--- config.mk ---
export PLATFORM = ihp-sg13g2
export DESIGN_NAME = ball_engine
export DESIGN_NICKNAME = d
export VERILOG_FILES = /design/src/rtl/ball_pkg.sv /design/src/rtl/tick_gen.sv /design/src/rtl/ball_engine.sv
export SDC_FILE = /design/constraint.sdc
export NUM_CORES = 1
export LEC_CHECK = 0
export ABC_AREA = 1
export CORE_ASPECT_RATIO = 0.6
export CORE_MARGIN = 25
export CORE_UTILIZATION = 50
export CTS_CLUSTER_SIZE = 7
export DETAILED_ROUTE_END_ITERATION = 10
export DONT_BUFFER_PORTS = 1
export PLACE_DENSITY = 0.79
export SLEW_MARGIN = 0
export SYNTH_ARGS = -nofsm -noshare
export SYNTH_HDL_FRONTEND = slang
export SYNTH_HIERARCHICAL = 1
export SYNTH_SLANG_ARGS = --single-unit
--- constraint.sdc ---
create_clock -name clk -period 2.3 [get_ports clk]
set_input_delay 0.23 -clock clk [delete_from_list [all_inputs] [get_ports clk]]
set_output_delay 0.23 -clock clk [all_outputs]
set_load 0.03 [all_outputs]
--- src/rtl/ball_pkg.sv ---
// Shared types and constants for the brick-breaker ball engine.
package ball_pkg;

  typedef enum logic [1:0] {
    BALL_SERVE = 2'd0,
    BALL_PLAY  = 2'd1,
    BALL_MISS  = 2'd2
  } ball_state_t;

  localparam logic [23:0] COLOR_BALL = 24'hFFFFFF;
  localparam logic [23:0] COLOR_BG   = 24'h000000;

  // Signed so that a step past the left/top edge is seen as <= 0.
  typedef logic signed [10:0] coord_t;

endpackage

--- src/rtl/tick_gen.sv ---
// Free-running divider producing a one-cycle strobe every DIV clocks.
// Shared with the paddle block.
module tick_gen #(
  parameter int DIV = 416667
) (
  input  logic clk,
  input  logic rst,
  output logic tick
);

  localparam int CW = (DIV > 1) ? $clog2(DIV) : 1;

  logic [CW-1:0] r_cnt;
  logic          w_last;

  assign w_last = (r_cnt == CW'(DIV - 1));
  assign tick   = w_last;

  always_ff @(posedge clk or negedge rst) begin
    if (!rst) begin
      r_cnt <= '0;
    end else if (w_last) begin
      r_cnt <= '0;
    end else begin
      r_cnt <= r_cnt + 1'b1;
    end
  end

endmodule

--- src/rtl/ball_engine.sv ---
// Ball motion engine: serve/play/miss FSM, wall and collision reflection.
// Define BALL_BOTTOM_MISS_EN to make the bottom wall a miss instead of a bounce.
module ball_engine
  import ball_pkg::*;
#(
  parameter int SCREEN_W  = 640,
  parameter int SCREEN_H  = 480,
  parameter int BALL_SIZE = 20,
  parameter int TICK_DIV  = 416667,
  parameter int N_BLOCKS  = 10,
  parameter int START_X   = 0,
  parameter int START_Y   = 250,
  parameter int SPD_W     = 2
) (
  input  logic                clk,
  input  logic                rst,
  input  logic [9:0]          x,
  input  logic [9:0]          y,
  input  logic                active_pixels,
  input  logic                launch,
  input  logic [SPD_W-1:0]    speed,
  input  logic                collide_paddle,
  input  logic [N_BLOCKS-1:0] collide_block,
  output logic [23:0]         vga_color,
  output logic [9:0]          ball_x,
  output logic [9:0]          ball_y,
  output logic [9:0]          ball_size,
  output logic [1:0]          state,
  output logic                miss,
  output logic                tick
);

  localparam coord_t X_MAX = coord_t'(SCREEN_W - BALL_SIZE);
  localparam coord_t Y_MAX = coord_t'(SCREEN_H - BALL_SIZE);

  ball_state_t      r_state;
  logic [9:0]       r_x, r_y;
  logic             r_dx, r_dy;  // 1 = increasing coordinate
  logic [SPD_W-1:0] r_vel;
  logic             r_pad, r_blk, r_miss;

  logic   w_tick, w_eff_dy, w_in_x, w_in_y;
  coord_t w_vel, w_nx, w_ny;

  tick_gen #(.DIV(TICK_DIV)) u_tick (
    .clk  (clk),
    .rst  (rst),
    .tick (w_tick)
  );

  // Sticky collision flags; a tick edge reloads them with the live input so
  // a pulse coinciding with the tick is carried into the next period.
  always_ff @(posedge clk or negedge rst) begin
    if (!rst) begin
      r_pad <= 1'b0;
      r_blk <= 1'b0;
    end else if (w_tick) begin
      r_pad <= collide_paddle;
      r_blk <= |collide_block;
    end else begin
      r_pad <= r_pad | collide_paddle;
      r_blk <= r_blk | (|collide_block);
    end
  end

  assign w_vel = coord_t'(r_vel);

  always_comb begin
    w_eff_dy = r_dy;
    if (r_pad) begin
      w_eff_dy = 1'b0;
    end else if (r_blk) begin
      w_eff_dy = 1'b1;
    end
    w_nx = r_dx     ? coord_t'(r_x) + w_vel : coord_t'(r_x) - w_vel;
    w_ny = w_eff_dy ? coord_t'(r_y) + w_vel : coord_t'(r_y) - w_vel;
  end

  always_ff @(posedge clk or negedge rst) begin
    if (!rst) begin
      r_state <= BALL_SERVE;
      r_x     <= 10'(START_X);
      r_y     <= 10'(START_Y);
      r_dx    <= 1'b1;
      r_dy    <= 1'b1;
      r_vel   <= SPD_W'(1);
      r_miss  <= 1'b0;
    end else begin
      r_miss <= 1'b0;
      case (r_state)
        BALL_SERVE: begin
          r_x  <= 10'(START_X);
          r_y  <= 10'(START_Y);
          r_dx <= 1'b1;
          r_dy <= 1'b1;
          if (w_tick && launch) begin
            r_vel   <= (speed == '0) ? SPD_W'(1) : speed;
            r_state <= BALL_PLAY;
          end
        end
        BALL_PLAY: begin
          if (w_tick) begin
            if (w_nx <= coord_t'(0)) begin
              r_x  <= 10'd0;
              r_dx <= 1'b1;
            end else if (w_nx >= X_MAX) begin
              r_x  <= 10'(X_MAX);
              r_dx <= 1'b0;
            end else begin
              r_x <= w_nx[9:0];
            end

            if (w_ny <= coord_t'(0)) begin
              r_y  <= 10'd0;
              r_dy <= 1'b1;
            end else if (w_ny >= Y_MAX) begin
              r_y <= 10'(Y_MAX);
`ifdef BALL_BOTTOM_MISS_EN
              if (r_pad) begin
                r_dy <= 1'b0;
              end else begin
                r_dy    <= w_eff_dy;
                r_state <= BALL_MISS;
                r_miss  <= 1'b1;
              end
`else
              r_dy <= 1'b0;
`endif
            end else begin
              r_y  <= w_ny[9:0];
              r_dy <= w_eff_dy;
            end
          end
        end
        BALL_MISS: begin
          if (w_tick) begin
            r_state <= BALL_SERVE;
            r_x     <= 10'(START_X);
            r_y     <= 10'(START_Y);
            r_dx    <= 1'b1;
            r_dy    <= 1'b1;
          end
        end
        default: r_state <= BALL_SERVE;
      endcase
    end
  end

  assign w_in_x = ({1'b0, x} >= {1'b0, r_x}) && ({1'b0, x} < ({1'b0, r_x} + 11'(BALL_SIZE)));
  assign w_in_y = ({1'b0, y} >= {1'b0, r_y}) && ({1'b0, y} < ({1'b0, r_y} + 11'(BALL_SIZE)));

  assign vga_color = (active_pixels && w_in_x && w_in_y) ? COLOR_BALL : COLOR_BG;
  assign ball_x    = r_x;
  assign ball_y    = r_y;
  assign ball_size = 10'(BALL_SIZE);
  assign state     = r_state;
  assign miss      = r_miss;
  assign tick      = w_tick;

endmodule

==> results of run 1 <==
-- metrics by stage --
step	utilization, %	power (uW)	cell area, um^2	cells
floorplan	-	1120	6800	592
global placement	51.5	1120	6660	567
detailed placement	51.5	1120	6660	567
CTS	53.3	1620	6890	579
global route	54.9	1660	7100	599
finish	54.9	1620	7100	599
-- power by group through the flow --
stage / logic (uW) / registers, uW / clock network (uW)
3_5_place_dp: 63.1 / 1060 / 0
6_report: 70.8 / 1050 / 499
4_1_cts: 63.9 / 1050 / 507
5_1_grt: 78.7 / 1050 / 536
3_3_place_gp: 60.5 / 1060 / 0
2_1_floorplan: 61.2 / 1060 / 0
-- Yosys cell counts (11+ instances only) --
cell type        instances  area (um^2)
sg13g2_nand3_1          36          327
sg13g2_nor2_1           52          377
sg13g2_xnor2_1          28          406
sg13g2_nor2b_1          11         99.8
sg13g2_buf_1            46          334
sg13g2_inv_1            87          474
sg13g2_o21ai_1          35          318
sg13g2_a21oi_1          12          109
sg13g2_dfrbpq_1         45         2200
sg13g2_a22oi_1          12          130
sg13g2_nand2_1         134          973
sg13g2_nor3_1           16          145
-- cells by family (layout without fill, tap and decap cells) --
family,after synthesis,count (layout),synth area share [%]
compound gates,72,72,11.0
xor+xnor,35,35,7.57
flops,45,45,32.8
buf+inv,138,145,13.1
other cells,2,13,0.216
simple gates,289,289,35.2
-- cell type report --
type                            count  area [um^2]
Clock buffer                        9          212
Clock inverter                      3         16.3
Fill cell                         746         5840
Inverter                           87          475
Multi-Input combinational cell    396         3660
Sequential cell                    45         2210
Tie cell                           13         94.3
Timing Repair Buffer               46          432
-- worst max-delay path: stages (launching register included) --
cell             delay (ps)
sg13g2_dfrbpq_1         200
sg13g2_nand2_1          120
sg13g2_nand2_2           70
sg13g2_nand3_1          130
sg13g2_nand3_1           90
sg13g2_a21oi_2           80
sg13g2_o21ai_1          200
sg13g2_nand3_1          150
sg13g2_nand2_1           80
sg13g2_nand3_1          130
sg13g2_buf_1            100
sg13g2_nand3b_1          40
sg13g2_nand2_1           90
sg13g2_o21ai_1          140
sg13g2_nand3_1          120
sg13g2_buf_4            120
sg13g2_inv_1             50
sg13g2_nor2_1            40
sg13g2_o21ai_1           80
-- state kept, by name (all words and copies together) (netlist names) --
name	count
r_pad	1
r_dy	1
ball_x	10
r_dx	1
state	1
r_vel	2
ball_y	9
r_blk	1
u_tick/r_cnt	19
-- worst max-delay path by stage --
stage / from / endpoint / slack [ps] / cells past startpoint
floorplan: ball_y[2]$_DFFE_PN0P_ / vga_color[10] / 10 / 14
global placement: r_vel[1]$_DFFE_PN0P_ / ball_x[0]$_DFFE_PN0P_ / 120 / 17
detailed placement: r_vel[1]$_DFFE_PN0P_ / ball_x[1]$_DFFE_PN0P_ / 20 / 17
CTS: r_vel[1]$_DFFE_PN0P_ / ball_x[1]$_DFFE_PN0P_ / 0.9 / 17
global route: r_blk$_DFF_PN0_ / ball_y[2]$_DFFE_PN0P_ / -90 / 19
finish: r_dy$_DFFE_PN1P_ / ball_y[2]$_DFFE_PN0P_ / 140 / 18
-- layer usage --
| layer | track usage [%] | part of all wire (%) |
|---|---|---|
| Metal2 | 14.1 | 45 |
| Metal3 | 13.3 | 52 |
| Metal4 | 0.0159 | 2.9 |
| Metal5 | 0 | 0 |
-- repair_timing --
item | in CTS | in global routing
setup buffers | 0 | 20
setup endpoints to repair | 0 | 43
resized for setup | 0 | 12
==> summary.md, run 1 <==
| Metric | Value |
|---|---|
| Synth Area per Inst | roughly 12 um^2 |
| Post-placement worst setup slack | about 16 ps |
| Total negative slack | 0 ps |
| Number of levels in the clock H-tree | 3 |
| Maximum number of pins on one net before global-route repair | 46 |
| Post-detailed-route wirelength per cell | 24.1 um |
| Pins over their slew limit | 0 |
| Biggest fanout along the worst timing path | 6 |
| Routed Wire Length | approximately 14 mm |
| Area of the core | between 0.01 and 0.015 mm^2 |
| Hold Path End | r_vel[0]$_DFFE_PN1P_ |
| CTS sink cnt | 45 |
| Nets | between 600 and 700 |
| Tightest Hold Check Type | in -> reg |
| Switching portion of total power | approximately 16% |
| Launch instance of the worst min-delay path | speed[0] |
| Kind of start point of the critical path | register |
| Flop and latch count out of synthesis | 45 |
| Die boundary height | about 140 um |
| Wl on Metal2 | 6.52 mm |
| Total of buffers placed on input and output ports | 0 |
| Beginning of the worst register-to-register path | r_dy$_DFFE_PN1P_ |
| Worst reg2reg path depth | 18 |
| Drt pass-1 iters | 4 |
| Setup crit end kind | register |
| Sequential fraction of design power | approximately two thirds |
| Clock slew seen by the registers of the worst setup and hold paths | 30 ps |
| Clock tree from TritonCTS | done |
| IR drop worst, VDD | between 4 and 5 mV |
| Antenna violations before repair | 0 |
| Max Buffers Root-to-Sink | 2 |
| Number of endpoints with negative hold slack in the final report | 0 |
| Switching pwr | between 200 and 300 uW |
| Global-route wire length before repair | 22.3 mm |
| Ratio of cells with drive above 1 in the final layout | approximately 7.0% |
| Worst path arrival time | between 2000 and 2500 ps |
| Count of warnings emitted by yosys | 4 |
| Setup skew after layout | about 3.4 ps |
| Transition time at the pin with the least slew margin | approximately 500 ps |
| Terminus of the critical flop-to-flop path | ball_y[2]$_DFFE_PN0P_ |
| Max Fclk | 464 MHz |
| Number of rows in the core area | 23 |
| Portion of total power attributed to combinational logic | between 4 and 5% |
| Classification of the worst setup path | reg -> reg |
| Worst slew margin relative to its limit | 79.6% |
| Average vias per placed instance | 5.87 |
| Floorplan die width | 200 um |
| Least setup slack across all paths after layout | ~140 ps |
| Worst-Skew Late Latency | 180 ps |
| GP Congestion | roughly 0.58 |
| Area growth from synthesis to layout | 5.76% |
| All-layer global routing usage | under 10% |
| Most used cells in the layout excluding fill and tap cells | sg13g2_nand2_1, sg13g2_inv_1, sg13g2_nor2_1, sg13g2_dfrbpq_1, sg13g2_buf_1 |
| Setup-failing EPs final | 0 |
| Count of max-cap constraint violations | 0 |
| Clock root cell | sg13g2_buf_8 |
| DRC violation count after routing | 0 |
| Worst Hold Margin | about 140 ps |
| Sequential element share of the synthesized area | 32.8% |
| Time the final worst path needs with I/O delays and setup | roughly 2200 ps |
| Well tap count | 0 |
| Metal4 Wirelength | 414 um |
| Count of vias placed by the detailed router | 3517 |
| Via count of the first global-routing pass | ~3600 |
| Antenna cells | 0 |
| Inserted Clock Buffers | 9 |
| Reg2reg setup slack | 140 ps |
| Synthesized instance count | 581 |
| Initial Util | roughly half |
| CTS Hold Bufs | 0 |
| WP data required | approximately 2400 ps |
| Initial DRC count | between 200 and 300 |
| Cell internal power dissipation | approximately 1400 uW |
| Most common library cell in the layout ignoring fill and taps | sg13g2_nand2_1 |
| Distinct cells, synth | 28 |
| Leak | ~0.40 uW |
| Antenna Violating Nets Remaining | 0 |
| HPWL after DPL | around 12 mm |
| Number of max-fanout violations in the final report | 0 |
| Run status | completed |
| Worst hold path depth | 1 |
| Area of the die | approximately 0.028 mm^2 |
| Clk pwr share | 30.9% |
| Routed length on Metal3 | ~7.5 mm |
| Number of I/O pins | between 90 and 100 |
| Fin crit share | between 90% and 100% |
| Leftover overflow at the end of global routing | 0 |
| Pwr per Cell Area | about 230 mW/mm^2 |
| Main synth FF type | sg13g2_dfrbpq_1 |
| Cell area after synthesis | roughly 0.0067 mm^2 |
(Power assumes the default switching activity.)
==> run 2, diff against run 1 <==
==> constraint.sdc (replaced) <==
create_clock -name clk -period 2.3 [get_ports clk]
set_input_delay 0.115 -clock clk [delete_from_list [all_inputs] [get_ports clk]]
set_output_delay 0.115 -clock clk [all_outputs]
set_load 0.03 [all_outputs]
==> summary.md, run 2 (synthesis gave the netlist of run 1 again) <==
| Metric | Value |
|---|---|
| Run status | completed (unchanged) |
| Final Cell Area | 0.00699 mm^2 (was 0.00710 mm^2) |
| Clock root cell | sg13g2_buf_8 (unchanged) |
| Count of max-cap constraint violations | 0 (unchanged) |
| Biggest fanout along the worst timing path | 6 (unchanged) |
| Maximum number of pins on one net before global-route repair | 46 (unchanged) |
| Transition time at the pin with the least slew margin | 549 ps (was 512 ps) |
| Leak | 0.399 uW (was 0.396 uW) |
| Reg2reg setup slack | 170 ps (was 140 ps) |
| Fin crit share | 92.6% (was 93.8%) |
| GRT busiest layer | Metal2 (unchanged) |
| Die boundary height | 140 um (unchanged) |
| Metal3 demand-to-capacity share in global routing | 12.5% (was 13.3%) |
| Metal4 Resource Use GR | 0.0159% (unchanged) |
| CTS Hold Bufs | 0 (unchanged) |
| Worst reg2reg path depth | 19 (was 18) |
| CTS sink cnt | 45 (unchanged) |
| Pwr per Cell Area | 230 mW/mm^2 (was 228 mW/mm^2) |
| Setup skew after layout | 2.64 ps (was 3.35 ps) |
| Sequential fraction of design power | 65.1% (was 64.8%) |
| Antenna cells | 0 (unchanged) |
| Tightest Hold Check Type | in -> reg (unchanged) |
| All-layer global routing usage | 6.53% (was 6.86%) |
| IR drop worst, VDD | 4.46 mV (was 4.41 mV) |
| Total negative slack | 0 ps (unchanged) |
| DRC violation count after routing | 0 (unchanged) |
| Well tap count | 0 (unchanged) |
| Launch instance of the worst min-delay path | speed[0] (unchanged) |
| Pins over their slew limit | 0 (unchanged) |
| Max Fclk | 469 MHz (was 464 MHz) |
| HPWL after DPL | 11.2 mm (was 11.6 mm) |
| Total of buffers placed on input and output ports | 0 (unchanged) |
| Initial Util | 51.9% (unchanged) |
| Filler cell count in the final layout | 762 (was 746) |
| Setup-failing EPs final | 0 (unchanged) |
| Average vias per placed instance | 5.99 (was 5.87) |
| Switching portion of total power | 15.5% (was 15.9%) |
| Beginning of the worst register-to-register path | r_blk$_DFF_PN0_ (was r_dy$_DFFE_PN1P_) |
| Ratio of cells with drive above 1 in the final layout | 7.18% (was 7.01%) |
| Inserted Clock Buffers | 9 (unchanged) |
| Metal2 track demand over resource in global routing | 13.6% (was 14.1%) |
| Clock tree from TritonCTS | done (unchanged) |
| GP Congestion | 0.558 (was 0.579) |
| Timing endpoint of the critical path | r_dy$_DFFE_PN1P_ (was ball_y[2]$_DFFE_PN0P_) |
| Count of vias placed by the detailed router | 3505 (was 3517) |
| Worst setup path startpoint | r_blk$_DFF_PN0_ (was r_dy$_DFFE_PN1P_) |
| Floorplan die width | 200 um (unchanged) |
| Post-detailed-route wirelength per cell | 23.8 um (was 24.1 um) |
| Worst path arrival time | 2180 ps (was 2210 ps) |
| WP data required | 2350 ps (about the same) |
| Leftover overflow at the end of global routing | 0 (unchanged) |
| Most common library cell in the layout ignoring fill and taps | sg13g2_nand2_1 (unchanged) |
| Switching pwr | 250 uW (was 257 uW) |
| Setup crit end kind | register (unchanged) |
| Max Buffers Root-to-Sink | 2 (unchanged) |
| Kind of start point of the critical path | register (unchanged) |
| Worst-Skew Late Latency | 180 ps (about the same) |
| Most used cells in the layout excluding fill and tap cells | sg13g2_nand2_1, sg13g2_inv_1, sg13g2_nor2_1, sg13g2_dfrbpq_1, sg13g2_nand3_1 (was sg13g2_nand2_1, sg13g2_inv_1, sg13g2_nor2_1, sg13g2_dfrbpq_1, sg13g2_buf_1) |
| Area growth from synthesis to layout | 4.19% (was 5.76%) |
| Post-placement worst setup slack | 20.9 ps (was 15.8 ps) |
| Initial DRC count | 265 (was 290) |
| Drt pass-1 iters | 4 (unchanged) |
| Most flop-heavy register | u_tick/r_cnt (unchanged) |
| Classification of the worst setup path | reg -> reg (unchanged) |
| Cell internal power dissipation | 1360 uW (about the same) |
| Least setup slack across all paths after layout | 170 ps (was 143 ps) |
| Antenna violations before repair | 0 (unchanged) |
| Terminus of the critical flop-to-flop path | r_dy$_DFFE_PN1P_ (was ball_y[2]$_DFFE_PN0P_) |
| Nets | 621 (was 635) |
| Number of I/O pins | 95 (unchanged) |
| Sum of internal, switching and leakage power | 1610 uW (was 1620 uW) |
| Number of max-fanout violations in the final report | 0 (unchanged) |
| Routed Wire Length | 13.9 mm (was 14.5 mm) |
| Share of the core filled with cells | 54.1% (was 54.9%) |
| Flip-flop count of the largest register after layout | 19 (unchanged) |
| Clock slew seen by the registers of the worst setup and hold paths | 30 ps (about the same) |
| Via count of the first global-routing pass | 3509 (was 3601) |
| Portion of total power attributed to combinational logic | 4.3% (was 4.4%) |
| Number of levels in the clock H-tree | 3 (unchanged) |
| Antenna Violating Nets Remaining | 0 (unchanged) |
| Time the final worst path needs with I/O delays and setup | 2130 ps (was 2160 ps) |
| Number of rows in the core area | 23 (unchanged) |
| Number of endpoints with negative hold slack in the final report | 0 (unchanged) |
| Clk pwr share | 30.7% (was 30.9%) |
| Area of the core | 0.0129 mm^2 (unchanged) |
| Area of the die | 0.0279 mm^2 (unchanged) |
| Worst slew margin relative to its limit | 78.1% (was 79.6%) |
| Global-route wire length before repair | 21.3 mm (was 22.3 mm) |
| Total cell area at the placement stage | 0.00661 mm^2 (was 0.00666 mm^2) |
[run 2: changes by cell type in the layout (fill, tap and decap cells not counted), sizes merged]
cell  delta
buf     -14
[run 2: stage by stage]
step                cells  hold slack (ps)
finish                585             24.9
global route          585             13.5
CTS                   574             12.5
detailed placement    562              203
global placement      562              199
floorplan             592              196
[run 2: what timing repair did]
action,4_1_cts,5_1_grt
setup buffers,0,11
endpoints found under the setup margin,0,43
gates resized for setup,0,14
endpoints found under the hold margin,0,0
[run 2: how the worst min path moves through the flow]
stage	to	slack (ps)	depth (start not counted)
CTS	r_vel[0]$_DFFE_PN1P_	10	1
detailed placement	r_vel[0]$_DFFE_PN1P_	200	1
finish	r_vel[0]$_DFFE_PN1P_	20	1
global route	r_vel[0]$_DFFE_PN1P_	10	1
floorplan	r_vel[0]$_DFFE_PN1P_	200	1
global placement	r_vel[0]$_DFFE_PN1P_	200	1
[run 2: worst max-delay path, cell delays in order, from the launching register on]
cell             delay, ps
sg13g2_dfrbpq_1        170
sg13g2_inv_1            40
sg13g2_nand2_1          70
sg13g2_nand2_1          70
sg13g2_nand3_1         130
sg13g2_nand3_1          90
sg13g2_a21oi_2          80
sg13g2_o21ai_1         190
sg13g2_nand3_1         170
sg13g2_nand2_1          90
sg13g2_nand3_1         130
sg13g2_buf_1           100
sg13g2_nand3b_1         50
sg13g2_nand2_1          80
sg13g2_o21ai_1         140
sg13g2_nand3_1         100
sg13g2_buf_4           110
sg13g2_inv_1            50
sg13g2_nor2_1           40
sg13g2_o21ai_1          80
[run 2: layout make-up]
cell class | count | area [um^2] | area share (%)
multi-input combinational | 396 | 3640 | 52.1
sequential | 45 | 2210 | 31.6
inverter | 87 | 475 | 6.80
timing repair buffer | 32 | 341 | 4.88
clock buffer | 9 | 212 | 3.04
tie | 13 | 94.3 | 1.35
clock inverter | 3 | 16.3 | 0.234
[run 2: routing by layer]
layer	routed length, um	vias to the layer above
Metal1	-	1833
Metal2	6370	1611
Metal3	7270	61
Metal4	295	0
Metal5	0	-
[run 2: power by group through the flow]
stage          Sequential [uW]  Combinational [uW]  Clock (uW)
2_1_floorplan             1060                61.2           0
3_3_place_gp              1060                60.4           0
3_5_place_dp              1060                62.3           0
4_1_cts                   1050                62.6         505
5_1_grt                   1050                75.7         534
6_report                  1050                68.7         494
